### config.mk
export PLATFORM = asap7
export DESIGN_NAME = host_rom_loader
export DESIGN_NICKNAME = d
export VERILOG_FILES = /design/src/rtl/host_rom_loader.sv
export SDC_FILE = /design/constraint.sdc
export NUM_CORES = 1
export LEC_CHECK = 0
export BUFFER_PORTS_ARGS = -buffer_cell BUFx2_ASAP7_75t_R
export CAP_MARGIN = 20
export CELL_PAD_IN_SITES_DETAIL_PLACEMENT = 0
export CELL_PAD_IN_SITES_GLOBAL_PLACEMENT = 1
export CORE_ASPECT_RATIO = 0.9
export CORE_MARGIN = 0.5
export CORE_UTILIZATION = 40
export CORNER = WC
export CTS_CLUSTER_SIZE = 25
export DETAILED_ROUTE_END_ITERATION = 10
export PLACE_DENSITY = 0.77
export SKIP_LAST_GASP = 1
export SLEW_MARGIN = 20
export SYNTH_ARGS = -nofsm -noshare
export SYNTH_HDL_FRONTEND = slang
export SYNTH_SLANG_ARGS = --single-unit
### constraint.sdc
# times in ps, capacitances in fF
create_clock -name clk -period 670 [get_ports clk]
set_clock_uncertainty 5 [all_clocks]
set_input_delay 134 -clock clk [delete_from_list [all_inputs] [get_ports clk]]
set_output_delay 134 -clock clk [all_outputs]
set_load 1 [all_outputs]
### src/rtl/host_rom_loader.sv
// Boot ROM loader: takes 32-bit words over a four-phase req/ack handshake and
// writes them byte-wise, little-endian, into SRAM with setup/strobe/hold timing.
module host_rom_loader #(
  parameter logic [18:0] ROM_LOCATION      = 19'h5c000,
  parameter logic [19:0] ROM_BYTES         = 20'h10000,
  parameter int          WR_CYCLES         = 2,
  parameter bit          CONFIG_ON_STARTUP = 1'b1
) (
  input  logic        clk,
  input  logic        reset_n,
  input  logic        host_reset,
  input  logic [31:0] host_bootdata,
  input  logic        host_bootdata_req,
  output logic        host_bootdata_ack,
  output logic [7:0]  romwrite_data,
  output logic [18:0] romwrite_addr,
  output logic        romwrite_wr,
  output logic        rom_initialised
);

  typedef enum logic [2:0] {WAIT_REQ, SETUP, STROBE, HOLD, DONE} state_t;

  localparam int WCW = (WR_CYCLES > 1) ? $clog2(WR_CYCLES) : 1;

  state_t           r_state, w_state;
  logic [31:0]      r_word, w_word;
  logic [1:0]       r_idx, w_idx;
  logic [19:0]      r_cnt, w_cnt;
  logic [18:0]      r_addr, w_addr;
  logic [7:0]       r_data, w_data;
  logic             r_wr, w_wr;
  logic             r_ack, w_ack;
  logic             r_init, w_init;
  logic [WCW-1:0]   r_wcnt, w_wcnt;

  logic [1:0]       w_nidx;
  logic [7:0]       w_nbyte;
  logic [19:0]      w_cnt_inc;

  assign w_nidx    = r_idx + 2'd1;
  assign w_nbyte   = 8'(r_word >> {w_nidx, 3'b000});
  assign w_cnt_inc = r_cnt + 20'd1;

  always_ff @(posedge clk or negedge reset_n) begin
    if (!reset_n) begin
      r_state <= CONFIG_ON_STARTUP ? WAIT_REQ : DONE;
      r_init  <= !CONFIG_ON_STARTUP;
      r_word  <= '0;
      r_idx   <= '0;
      r_cnt   <= '0;
      r_addr  <= ROM_LOCATION;
      r_data  <= '0;
      r_wr    <= 1'b0;
      r_ack   <= 1'b0;
      r_wcnt  <= '0;
    end else begin
      r_state <= w_state;
      r_init  <= w_init;
      r_word  <= w_word;
      r_idx   <= w_idx;
      r_cnt   <= w_cnt;
      r_addr  <= w_addr;
      r_data  <= w_data;
      r_wr    <= w_wr;
      r_ack   <= w_ack;
      r_wcnt  <= w_wcnt;
    end
  end

  always_comb begin
    w_state = r_state;
    w_init  = r_init;
    w_word  = r_word;
    w_idx   = r_idx;
    w_cnt   = r_cnt;
    w_addr  = r_addr;
    w_data  = r_data;
    w_wr    = r_wr;
    w_ack   = r_ack;
    w_wcnt  = r_wcnt;
    // Ack release runs independently of the state, including during restart.
    if (r_ack && !host_bootdata_req) w_ack = 1'b0;
    if (host_reset) begin
      w_state = WAIT_REQ;
      w_init  = 1'b0;
      w_addr  = ROM_LOCATION;
      w_cnt   = '0;
      w_wr    = 1'b0;
    end else begin
      case (r_state)
        WAIT_REQ: if (host_bootdata_req && !r_ack) begin
          w_word  = host_bootdata;
          w_ack   = 1'b1;
          w_idx   = 2'd0;
          w_data  = host_bootdata[7:0];
          w_state = SETUP;
        end
        SETUP: begin
          w_wr    = 1'b1;
          w_wcnt  = '0;
          w_state = STROBE;
        end
        STROBE: if (r_wcnt == WCW'(WR_CYCLES - 1)) begin
          w_wr    = 1'b0;
          w_state = HOLD;
        end else begin
          w_wcnt  = r_wcnt + WCW'(1);
        end
        HOLD: begin
          w_addr = r_addr + 19'd1;
          w_cnt  = w_cnt_inc;
          if (w_cnt_inc == ROM_BYTES) begin
            w_state = DONE;
            w_init  = 1'b1;
          end else if (r_idx != 2'd3) begin
            w_idx   = w_nidx;
            w_data  = w_nbyte;
            w_state = SETUP;
          end else begin
            w_state = WAIT_REQ;
          end
        end
        DONE: if (host_bootdata_req && !r_ack) w_ack = 1'b1;
        default: w_state = WAIT_REQ;
      endcase
    end
  end

  assign host_bootdata_ack = r_ack;
  assign romwrite_data     = r_data;
  assign romwrite_addr     = r_addr;
  assign romwrite_wr       = r_wr;
  assign rom_initialised   = r_init;

endmodule
Yosys cells after proc, flatten, opt, wreduce, memory -nomap -nowiden
Cells that the tools add are included.
{ "classes": {"reduce_logical": 17, "eq_ne": 12, "mux": 30, "n_shift": 1, "n_bitwise": 1, "addsub": 4} }
{ "op_table": {"columns": ["cell", "count"], "rows": [
  ["$mux 20", 2],
  ["$mux 19", 2],
  ["$shr 32x5->8", 1],
  ["$mux 8", 3],
  ["$add 20x1->20 const B", 1],
  ["$eq 20x17->1 const B", 1],
  ["$add 19x1->19 const B", 1],
  ["$pmux 8 s2", 1],
  ["$pmux 3 s5", 1],
  ["$mux 3", 4],
  ["$mux 1", 11],
  ["$ne 2x2->1 const B", 5],
  ["$reduce_bool 2->1", 4],
  ["$eq 3x2->1 const B", 2],
  ["$mux 2", 3],
  ["$ne 3x3->1 const B", 2],
  ["$reduce_and 2->1", 3],
  ["$reduce_and 3->1", 2],
  ["$reduce_and 5->1", 1],
  ["$pmux 1 s2", 2],
  ["$pmux 2 s2", 1],
  ["$eq 3x1->1 const B", 1],
  ["$eq 3x3->1 const B", 1],
  ["$logic_not 3->1", 1],
  ["7 further kinds", 9]
]} }
{ "totals": {"in_bits": 36, "reg_bits": 88, "output_inout_bits": 30} }

Longest topological paths before layout
Gate-level depths: netlist of run 1.
{ "depth": {"depth_word": 6, "mapped_depth": 8, "mapped_depth_nobuf": 7} }

Least setup slack after synthesis of run 1
No wires, ideal clock.
{ "synth_path": {"kind": "register -> register", "from": "register r_cnt[0]", "to": "register r_data[0], in the netlist romwrite_data[0]", "setup_slack_ps": 104.8, "setup_time_ps": 38.7, "arrival_ps": 521.5, "stages_incl_launch_ff": 9, "synth_period_minus_slack_ps": 565.2, "required_ps": 626.3, "cell_sequence": "DFFASRHQNx1 > OR4x2 > BUFx6f > OR4x1 > XNOR2x2 > AND3x1 > AND5x2 > NOR2x2 > OAI21x1"} }
{ "synth_via": {"elab_chain_len": 4} }
{ "synth_rtl": {"columns": ["item", "line", "rtl"], "rows": [
  ["from (decl)", "28", "logic [19:0] r_cnt, w_cnt;"],
  ["from (signal assigned)", "61", "r_cnt <= w_cnt;"],
  ["$add 20x1->20", "42", "assign w_cnt_inc = r_cnt + 20'd1;"],
  ["$eq 20x17->1", "112", "if (w_cnt_inc == ROM_BYTES) begin"],
  ["$ne 2x2->1 (no line)", null, null],
  ["$reduce_and 5->1 (no line)", null, null],
  ["to (signal assigned)", "63", "r_data <= w_data;"],
  ["to (decl)", "30", "logic [7:0] r_data, w_data;"]
]} }
Every way passes these cells.
A chain may end at the register's enable or synchronous reset.

Worst setup path after layout of run 1
{ "layout_path": {"from": "register r_cnt[0]", "to": "register r_idx[0]"} }
{ "layout_via": {"elab_chain_len": 4} }
{ "layout_rtl": {"columns": ["item", "line", "rtl"], "rows": [
  ["$add 20x1->20", "42", null],
  ["$eq 20x17->1", "112", null],
  ["$ne 2x2->1 (no line)", null, null],
  ["$reduce_and 5->1 (no line)", null, null],
  ["to (signal assigned)", "60", "r_idx <= w_idx;"],
  ["to (decl)", "27", "logic [1:0] r_idx, w_idx;"]
]} }
Every way passes these cells.

==> results of run 1 <==
## flip-flops by register name, summed over array words and instances (netlist names)
signal and flops:
romwrite_addr 19, host_bootdata_ack 1, rom_initialised 1, romwrite_wr 1, r_state 3, r_idx 2, r_word 32, r_cnt 20
romwrite_data 8, r_wcnt 1
## critical path: stages (launching register included)
cell and delay (ps):
DFFASRHQNx1 119, OR4x2 103, OR3x1 90, OA21x2 58, OA211x2 52, AND5x2 60, NOR2x2 49, AO21x2 43
## layout make-up
class	count	area, um^2
clock buffer	13	1.55
clock inverter	3	0.277
fill	892	90.5
inverter	44	1.95
multi-input combinational	311	32.0
sequential	88	33.4
tap	92	2.68
tie	88	3.85
timing repair buffer	74	5.55
## where the power goes
part | internal, mW | switching (mW)
clock | 0.0348 | 0.0413
sequential | 0.138 | 0.0248
combinational | 0.0553 | 0.0450
## layout by cell type, fill, tap and decap left out, types with 2 or more instances in the layout
cell | Yosys | final
AND2x2 | 19 | 19
AND3x1 | 21 | 21
AND4x1 | 4 | 4
AO21x1 | 45 | 45
AOI21x1 | 6 | 6
BUFx2 | 20 | 71
BUFx4 | 0 | 10
BUFx8 | 0 | 2
DFFASRHQNx1 | 88 | 88
INVx1 | 43 | 42
INVx2 | 1 | 2
NAND2x1 | 20 | 20
NOR2x1 | 34 | 34
NOR2x2 | 2 | 2
NOR3x1 | 2 | 2
OA211x2 | 8 | 8
OA21x2 | 13 | 13
OA22x2 | 8 | 8
OAI21x1 | 21 | 21
OAI22x1 | 3 | 3
OR2x2 | 8 | 8
OR2x4 | 3 | 3
OR3x1 | 44 | 44
OR4x1 | 13 | 13
OR4x2 | 3 | 3
OR5x1 | 3 | 3
TIEHIx1 | 1 | 88
XNOR2x2 | 15 | 15
XOR2x2 | 6 | 6
## path summary, 6_finish.rpt
check | startpoint | endpoint | slack, ps
worst max-delay path | r_cnt[0]$_DFFE_PN0P_ | r_idx[0]$_DFFE_PN0P_ | 57
worst min-delay path | host_bootdata[21] | r_word[21]$_DFFE_PN0P_ | 56
worst max register to register | r_cnt[0]$_DFFE_PN0P_ | r_idx[0]$_DFFE_PN0P_ | 57
worst min register to register | romwrite_data[1]$_DFFE_PN0P_ | romwrite_data[1]$_DFFE_PN0P_ | 78
max in group asynchronous | reset_n | r_word[20]$_DFFE_PN0P_ | 425
min in group asynchronous | reset_n | romwrite_addr[12]$_DFFE_PN0P_ | 70
## cells by family after synthesis
group                  synth area share
buffers and inverters            0.0589
XOR/XNOR                         0.0485
AND/OR/NAND/NOR                   0.244
flip-flops                        0.480
other                          0.000629
AO/OA/AOI/OAI                     0.168
## cell usage after synthesis (all sizes together)
master	number
AND3	21
AND5	2
OA222	1
OR2	11
OAI22	3
AND4	5
BUF	25
AO21	46
XOR2	6
TIEHI	1
AOI22	1
OAI21	21
NAND2	20
OA211	8
OA22	8
XNOR2	15
OR4	16
AO22	1
NOR2	36
AOI221	1
NOR3	2
DFFASRHQN	88
OA21	13
AOI21	6
INV	44
OR3	45
OR5	4
AND2	19
## routing by layer
layer / vias to the layer above / share of wire / GRT usage
M4: 44 / 0.087 / 0.0186
M1: 1809 / - / -
M3: 274 / 0.48 / 0.160
M6: 0 / 0 / 0
M2: 2732 / 0.41 / 0.205
M7: - / 0 / 0
M5: 0 / 0.026 / 0.0275
==> qor.yml, run 1 <==
run_status:
  status: "finished, final reports clean"
routing:
  num_vias: 4859
  drc: 0
  ant_nets: 0
  dr.pass1.iters: 4
  wl_per_cell_um: 1.85
  dr_wl_m3_um: 627
  route.detailed.vias_per_inst: 6.81
  route.m4.wl_um: 115
  wl_m2_um: 540
  wirelength_um: 1320
  drt_iter0_drc: 140
clock_network:
  htreeDepth: 3
  cts_setup_buffers: 0
  cts_root_buf: "BUFx4"
  cts.path.max_buffers: 2
  cts_tree: "done"
  clock-sinks: 88
  cts_buffers: 9
  hold_buffers: 0
  clk_latency_ps: 97
  cts-resized-gates: 0
  path_clk_slew_ps: 41
timing:
  setup_viol: 0
  fin_crit_sh: 0.915
  tightest_slew_ps: 221
  worst_slack_ps: 57.0
  finalCriticalPeriod_ps: 613
  finalHoldViolCount: 0
  rsz0062_at_grt: "false"
  slew_viol_final: 0
  max_freq_mhz: 1630
  max_slew_margin: 0.311
  holdWs_ps: 55.7
  fin_setup_tns_ps: 0
logic_synthesis:
  synth.area.top_cells: "DFFASRHQNx1, AO21x1, OR3x1"
  seq_area_frac_synth: 0.480
  synth_area_um2: 69.5
  syn_avg_cell_area_um2: 0.148
  yosys.cell_types.count: 39
  synth-warning-count: 1
  synth_cells: 469
  synth_seq_cells: 88
  yosysTopAreaCell: "DFFASRHQNx1"
  synth_top_area_share: 0.480
power:
  power_uw: 340
  ir_drop_mv: 1.37
  p_per_area_mw_per_mm2: 4190
  leakagePower_nw: 809
global_routing:
  grt_pass1_wl_um: 2170
  grt_overflow_total: 0
  grt_pass1_vias: 4460
  groute.usage.overall: 0.0839
  grt_max_degree: 66
floorplan:
  die_height_um: 13.5
  fp.dieW_um: 14.9
  std_cell_rows: 46
  initial_core_util: 0.405
  ios: 66
  die_area_um2: 201
  coreArea_um2: 172
worst_setup_path:
  crit_type: "reg -> reg"
  cp.required_ps: 733
  worstPathArrival_ps: 676
  crit_fanout: 12
  startpoint_type: "flop"
  reg2reg_depth: 7
  crit_path_end_kind: "flop"
finish:
  final_cell_area_um2: 81.2
  drive_gt1_frac: 0.295
  layout.nets: 652
  antenna_cells: 0
  final_cell_count_no_fill: 713
  area_delta_synth_final_pct: 16.9
  fin_util: 0.473
placed_design:
  gp_congestion: 0.546
  pre_cts_ws_ps: 66.4
  hpwl_um: 955
  placed_area_um2: 79.4
  io_buffers: 65
  place_inst: 697
flow_run:
  drv_cap: 0
worst_hold_path:
  whs_path_depth: 2
  hold_class: "in -> reg"
Power figures use the tool's default switching activity.
==> run 2: changes to the inputs <==
--- a/config.mk
+++ b/config.mk
@@ -16,6 +16,7 @@
 export CTS_CLUSTER_SIZE = 25
 export DETAILED_ROUTE_END_ITERATION = 10
 export PLACE_DENSITY = 0.77
+export RECOVER_POWER = 25
 export SKIP_LAST_GASP = 1
 export SLEW_MARGIN = 20
 export SYNTH_ARGS = -nofsm -noshare
==> qor.yml, run 2 (same netlist as run 1, synthesis figures left out) <==
floorplan:
  ios: 66  # unchanged
  die_height_um: 13.5  # unchanged
  std_cell_rows: 46  # unchanged
  coreArea_um2: 172  # unchanged
  die_area_um2: 201  # unchanged
  initial_core_util: 0.405  # unchanged
  fp.dieW_um: 14.9  # unchanged
worst_setup_path:
  cp.required_ps: 733  # about the same
  reg2reg_to: "r_idx[0]$_DFFE_PN0P_"  # unchanged
  reg2reg_depth: 7  # unchanged
  r2r-start: "r_cnt[0]$_DFFE_PN0P_"  # unchanged
  max_stage_delay_ps: 119  # about the same
  crit_path_end_kind: "flop"  # unchanged
  crit_type: "reg -> reg"  # unchanged
  startpoint_type: "flop"  # unchanged
  worstPathArrival_ps: 676  # about the same
  startpoint: "r_cnt[0]$_DFFE_PN0P_"  # unchanged
  reg2reg_slack_ps: 57  # about the same
  path_cells: "OR4x2 -> OR3x1 -> OA21x2 -> OA211x2 -> AND5x2 -> NOR2x2 -> AO21x2"  # unchanged
  cp_slowest_cell: "DFFASRHQNx1"  # unchanged
  crit_fanout: 12  # unchanged
placed_design:
  place_inst: 697  # unchanged
  hpwl_um: 955  # unchanged
  gp_congestion: 0.546  # unchanged
  io_buffers: 65  # unchanged
power:
  seqPwrFrac: 0.480  # about the same
  leakagePower_nw: 808  # was 809 nW
  p_clk_frac: 0.223  # was 0.224
  power_uw: 340  # about the same
  switchingPower_uw: 111  # unchanged
  ir_drop_mv: 1.37  # about the same
  swShare: 0.326  # about the same
  p_int_uw: 229  # was 228 uW
  power_frac_comb: 0.296  # about the same
  p_per_area_mw_per_mm2: 4190  # about the same
worst_hold_path:
  hold_class: "in -> reg"  # unchanged
  min-delay-start: "host_bootdata[21]"  # unchanged
  min_to: "r_word[21]$_DFFE_PN0P_"  # unchanged
  whs_path_depth: 2  # unchanged
global_routing:
  grt_overflow_total: 0  # unchanged
  groute.usage.overall: 0.0839  # unchanged
  grt_max_degree: 66  # unchanged
  grt_pass1_vias: 4460  # unchanged
  grt_pass1_wl_um: 2170  # unchanged
routing:
  drc: 0  # unchanged
  ant_nets: 0  # unchanged
  dr.pass1.iters: 4  # unchanged
  drt_iter0_drc: 140  # unchanged
  wirelength_um: 1320  # unchanged
  num_vias: 4859  # unchanged
  route.detailed.vias_per_inst: 6.81  # unchanged
  wl_per_cell_um: 1.85  # unchanged
clock_network:
  path_clk_slew_ps: 41  # about the same
  cts_setup_buffers: 0  # unchanged
  cts_buffers: 9  # unchanged
  htreeDepth: 3  # unchanged
  cts.path.max_buffers: 2  # unchanged
  clk_latency_ps: 97  # about the same
  clock-sinks: 88  # unchanged
  cts_root_buf: "BUFx4"  # unchanged
  hold_buffers: 0  # unchanged
  cts-resized-gates: 0  # unchanged
  cts_tree: "done"  # unchanged
finish:
  area_delta_synth_final_pct: 16.8  # was 16.9%
  antenna_cells: 0  # unchanged
  final_cell_mix: "DFFASRHQNx1, TIEHIx1, BUFx2"  # unchanged
  layout.nets: 652  # unchanged
  final_cell_count_no_fill: 713  # unchanged
  drive_gt1_frac: 0.295  # unchanged
  regMostFlops: "r_word"  # unchanged
  largest_register_ff_count: 32  # unchanged
  fin_util: 0.473  # about the same
timing:
  slew_viol_final: 58  # was 0
  finalHoldViolCount: 0  # unchanged
  fin_crit_sh: 0.915  # unchanged
  finalCriticalPeriod_ps: 613  # unchanged
  max_freq_mhz: 1630  # unchanged
  holdWs_ps: 55.7  # unchanged
  max_slew_margin: -0.269  # was 0.311
  tightest_slew_ps: 406  # was 221 ps
  rsz0062_at_grt: "false"  # unchanged
  setup_viol: 0  # unchanged
  fin_setup_tns_ps: 0  # unchanged
run_status:
  violations: "max-slew violations"
  status: "complete, but fails checks"  # was finished, final reports clean
flow_run:
  drv_cap: 0  # unchanged
[run 2: worst max-delay path: cells and delay by family (launching register included)]
kind             cells  cell delay, ps
AND/OR/NAND/NOR      4             302
flip-flops           1             119
AO/OA/AOI/OAI        3             153
[run 2: layer usage]
layer  vias to the layer above  global-route usage  share of wire  routed length [um]
M2                        2732               0.205           0.41                 540
M3                         274               0.160           0.48                 627
M5                           0              0.0275          0.026                  34
M1                        1809                   -              -                   -
M6                           0                   0              0                   0
M7                           -                   0              0                   0
M4                          44              0.0186          0.087                 115
[run 2: worst max-delay path by stage]
stage / endpoint / slack (ps) / depth (start not counted)
floorplan: romwrite_data[0]$_DFFE_PN0P_ / 105 / 8
global placement: r_idx[0]$_DFFE_PN0P_ / 73 / 7
detailed placement: r_idx[0]$_DFFE_PN0P_ / 66 / 7
CTS: r_idx[0]$_DFFE_PN0P_ / 60 / 7
global route: r_idx[0]$_DFFE_PN0P_ / 42 / 7
finish: r_idx[0]$_DFFE_PN0P_ / 57 / 7
[run 2: power by group through the flow]
| stage | combinational (mW) | sequential (mW) | clock, mW |
|---|---|---|---|
| after floorplan | 0.0837 | 0.161 | 0 |
| after global placement | 0.0995 | 0.166 | 0 |
| after detailed placement | 0.101 | 0.166 | 0 |
| after CTS | 0.101 | 0.164 | 0.0777 |
| after global routing | 0.106 | 0.166 | 0.0815 |
| final | 0.101 | 0.164 | 0.0761 |
[run 2: final cells by class]
type | count | area [um^2]
fillers | 893 | 90.5
flip-flops and latches | 88 | 33.4
multi-input cells | 311 | 32.0
repair buffers | 74 | 5.53
tie cells | 88 | 3.85
well taps | 92 | 2.68
inverters | 44 | 1.95
clock buffers | 13 | 1.55
clock inverters | 3 | 0.277
[run 2: stage by stage]
| step | setup WS (ps) | area, um^2 |
|---|---|---|
| detailed placement | 66.4 | 79.4 |
| global placement | 73.1 | 79.4 |
| CTS | 59.6 | 81.2 |
| global route | 42.2 | 81.2 |
| floorplan | 105 | 73.3 |
| finish | 57.0 | 81.2 |
==> run 3: changes to the inputs <==
--- a/config.mk
+++ b/config.mk
@@ -9,7 +9,6 @@
 export CAP_MARGIN = 20
 export CELL_PAD_IN_SITES_DETAIL_PLACEMENT = 0
 export CELL_PAD_IN_SITES_GLOBAL_PLACEMENT = 1
-export CORE_ASPECT_RATIO = 0.9
 export CORE_MARGIN = 0.5
 export CORE_UTILIZATION = 40
 export CORNER = WC
==> qor.yml, run 3 (same netlist as run 1, synthesis figures left out) <==
timing:
  fin_setup_tns_ps: 0  # unchanged
  holdWs_ps: 53.3  # was 55.7 ps
  rsz0062_at_grt: "false"  # unchanged
  finalHoldViolCount: 0  # unchanged
  max_slew_margin: -0.167  # was -0.269
  setup_viol: 0  # unchanged
  max_freq_mhz: 1650  # was 1630 MHz
  finalCriticalPeriod_ps: 608  # was 613 ps
  tightest_slew_ps: 373  # was 406 ps
  slew_viol_final: 51  # was 58
  fin_crit_sh: 0.907  # was 0.915
floorplan:
  ios: 66  # unchanged
  initial_core_util: 0.409  # was 0.405
  std_cell_rows: 48  # was 46
  die_area_um2: 201  # about the same
  coreArea_um2: 170  # was 172 um^2
  die_height_um: 14.2  # was 13.5 um
  fp.dieW_um: 14.2  # was 14.9 um
finish:
  layout.nets: 651  # was 652
  drive_gt1_frac: 0.294  # was 0.295
  regMostFlops: "r_word"  # unchanged
  fin_util: 0.478  # was 0.473
  antenna_cells: 0  # unchanged
  largest_register_ff_count: 32  # unchanged
  final_cell_mix: "DFFASRHQNx1, TIEHIx1, BUFx2"  # unchanged
  area_delta_synth_final_pct: 16.9  # was 16.8%
  final_cell_area_um2: 81.2  # about the same
global_routing:
  grt_overflow_total: 0  # unchanged
  grt_max_degree: 51  # was 66
  grt_pass1_vias: 4386  # was 4460
  groute.usage.overall: 0.0837  # was 0.0839
  grt_pass1_wl_um: 2110  # was 2170 um
power:
  p_int_uw: 232  # was 229 uW
  leakagePower_nw: 806  # was 808 nW
  power_frac_comb: 0.287  # was 0.296
  p_per_area_mw_per_mm2: 4240  # was 4190 mW/mm^2
  swShare: 0.324  # was 0.326
  switchingPower_uw: 112  # was 111 uW
  p_clk_frac: 0.232  # was 0.223
  ir_drop_mv: 1.44  # was 1.37 mV
  seqPwrFrac: 0.481  # was 0.480
clock_network:
  hold_buffers: 0  # unchanged
  cts-resized-gates: 0  # unchanged
  cts.path.max_buffers: 2  # unchanged
  htreeDepth: 3  # unchanged
  cts_tree: "done"  # unchanged
  clk_latency_ps: 97  # about the same
  cts_buffers: 9  # unchanged
  cts_setup_buffers: 0  # unchanged
  cts_root_buf: "BUFx4"  # unchanged
  path_clk_slew_ps: 38  # was 41 ps
  clock-sinks: 88  # unchanged
routing:
  wl_per_cell_um: 1.85  # about the same
  num_vias: 4704  # was 4859
  dr_wl_m3_um: 638  # was 627 um
  wirelength_um: 1320  # about the same
  drc: 0  # unchanged
  drt_iter0_drc: 162  # was 140
  route.detailed.vias_per_inst: 6.57  # was 6.81
  wl_m2_um: 560  # was 540 um
  dr.pass1.iters: 3  # was 4
  route.m4.wl_um: 77  # was 115 um
  ant_nets: 0  # unchanged
worst_setup_path:
  critical-path-top-delay-family: "simple AND/OR/NAND/NOR gates"  # unchanged
  critPathBufInv: 0  # unchanged
  max_stage_delay_ps: 119  # about the same
  crit_path_end_kind: "flop"  # unchanged
  cp_slowest_cell: "DFFASRHQNx1"  # unchanged
  startpoint_type: "flop"  # unchanged
  crit_fanout: 12  # unchanged
  reg2reg_depth: 7  # unchanged
  r2r-start: "r_cnt[0]$_DFFE_PN0P_"  # unchanged
  reg2reg_slack_ps: 62  # was 57 ps
  worstPathArrival_ps: 673  # was 676 ps
  path_cells: "OR4x2 -> OR3x1 -> OA21x2 -> OA211x2 -> AND5x2 -> NOR2x2 -> AO21x2"  # unchanged
  crit_type: "reg -> reg"  # unchanged
  reg2reg_to: "r_idx[0]$_DFFE_PN0P_"  # unchanged
  cp.required_ps: 736  # was 733 ps
worst_hold_path:
  hold_class: "in -> reg"  # unchanged
  whs_path_depth: 2  # unchanged
  min_to: "r_state[2]$_DFFE_PN0P_"  # was r_word[21]$_DFFE_PN0P_
  min-delay-start: "host_reset"  # was host_bootdata[21]
run_status:
  violations: "max-slew violations"  # unchanged
  status: "complete, but fails checks"  # unchanged
placed_design:
  gp_congestion: 0.561  # was 0.546
  io_buffers: 65  # unchanged
  placed_area_um2: 79.3  # was 79.4 um^2
  hpwl_um: 977  # was 955 um
flow_run:
  drv_cap: 0  # unchanged
-- run 3: cell count changes in the layout (fill, tap and decap cells not counted), sizes merged --
cell,previous run,this run
BUF,87,86
-- run 3: stage by stage --
stage	setup WS [ps]	power [mW]	instances
6_report	62.2	0.344	716
5_1_grt	49.5	0.357	716
4_1_cts	63.7	0.346	716
3_5_place_dp	68.3	0.267	700
3_3_place_gp	78.8	0.265	700
2_1_floorplan	105	0.245	556
-- run 3: power by group through the flow --
stage                     Clock (mW)  Sequential (mW)  Combinational, mW
after floorplan                    0            0.161             0.0837
after CTS                     0.0808            0.165             0.0993
final                         0.0797            0.165             0.0989
after detailed placement           0            0.168             0.0990
after global routing          0.0850            0.168              0.104
after global placement             0            0.167             0.0978
-- run 3: worst max-delay path by stage --
stage / start / end / slack (ps) / cells past startpoint
2_1_floorplan: r_cnt[0]$_DFFE_PN0P_ / romwrite_data[0]$_DFFE_PN0P_ / 105 / 8
3_3_place_gp: r_cnt[0]$_DFFE_PN0P_ / r_idx[0]$_DFFE_PN0P_ / 79 / 7
3_5_place_dp: r_cnt[0]$_DFFE_PN0P_ / r_idx[0]$_DFFE_PN0P_ / 68 / 7
4_1_cts: r_cnt[0]$_DFFE_PN0P_ / r_idx[0]$_DFFE_PN0P_ / 64 / 7
5_1_grt: r_cnt[0]$_DFFE_PN0P_ / romwrite_data[2]$_DFFE_PN0P_ / 49 / 7
6_report: r_cnt[0]$_DFFE_PN0P_ / r_idx[0]$_DFFE_PN0P_ / 62 / 7
-- run 3: area by class of cell --
| class | count | area [um^2] |
|---|---|---|
| Clock inverter | 3 | 0.248 |
| Inverter | 44 | 1.95 |
| Multi-Input combinational cell | 311 | 32.0 |
| Sequential cell | 88 | 33.4 |
| Clock buffer | 13 | 1.68 |
| Timing Repair Buffer | 73 | 5.35 |
| Tie cell | 88 | 3.85 |
| Tap cell | 96 | 2.80 |
| Fill cell | 910 | 88.8 |
-- run 3: metal layers --
layer | vias to the layer above | share of wire | GRT usage
M5 | 0 | 0.035 | 0.0317
M2 | 2632 | 0.42 | 0.205
M7 | - | 0 | 0
M1 | 1807 | - | -
M3 | 209 | 0.48 | 0.158
M4 | 56 | 0.058 | 0.0171
M6 | 0 | 0 | 0
-- run 3: worst reg2reg max path, stage by stage (launching register included) --
cell and delay [ps]:
DFFASRHQNx1 119, OR4x2 104, OR3x1 92, OA21x2 60, OA211x2 52, AND5x2 61
NOR2x2 50, AO21x2 44
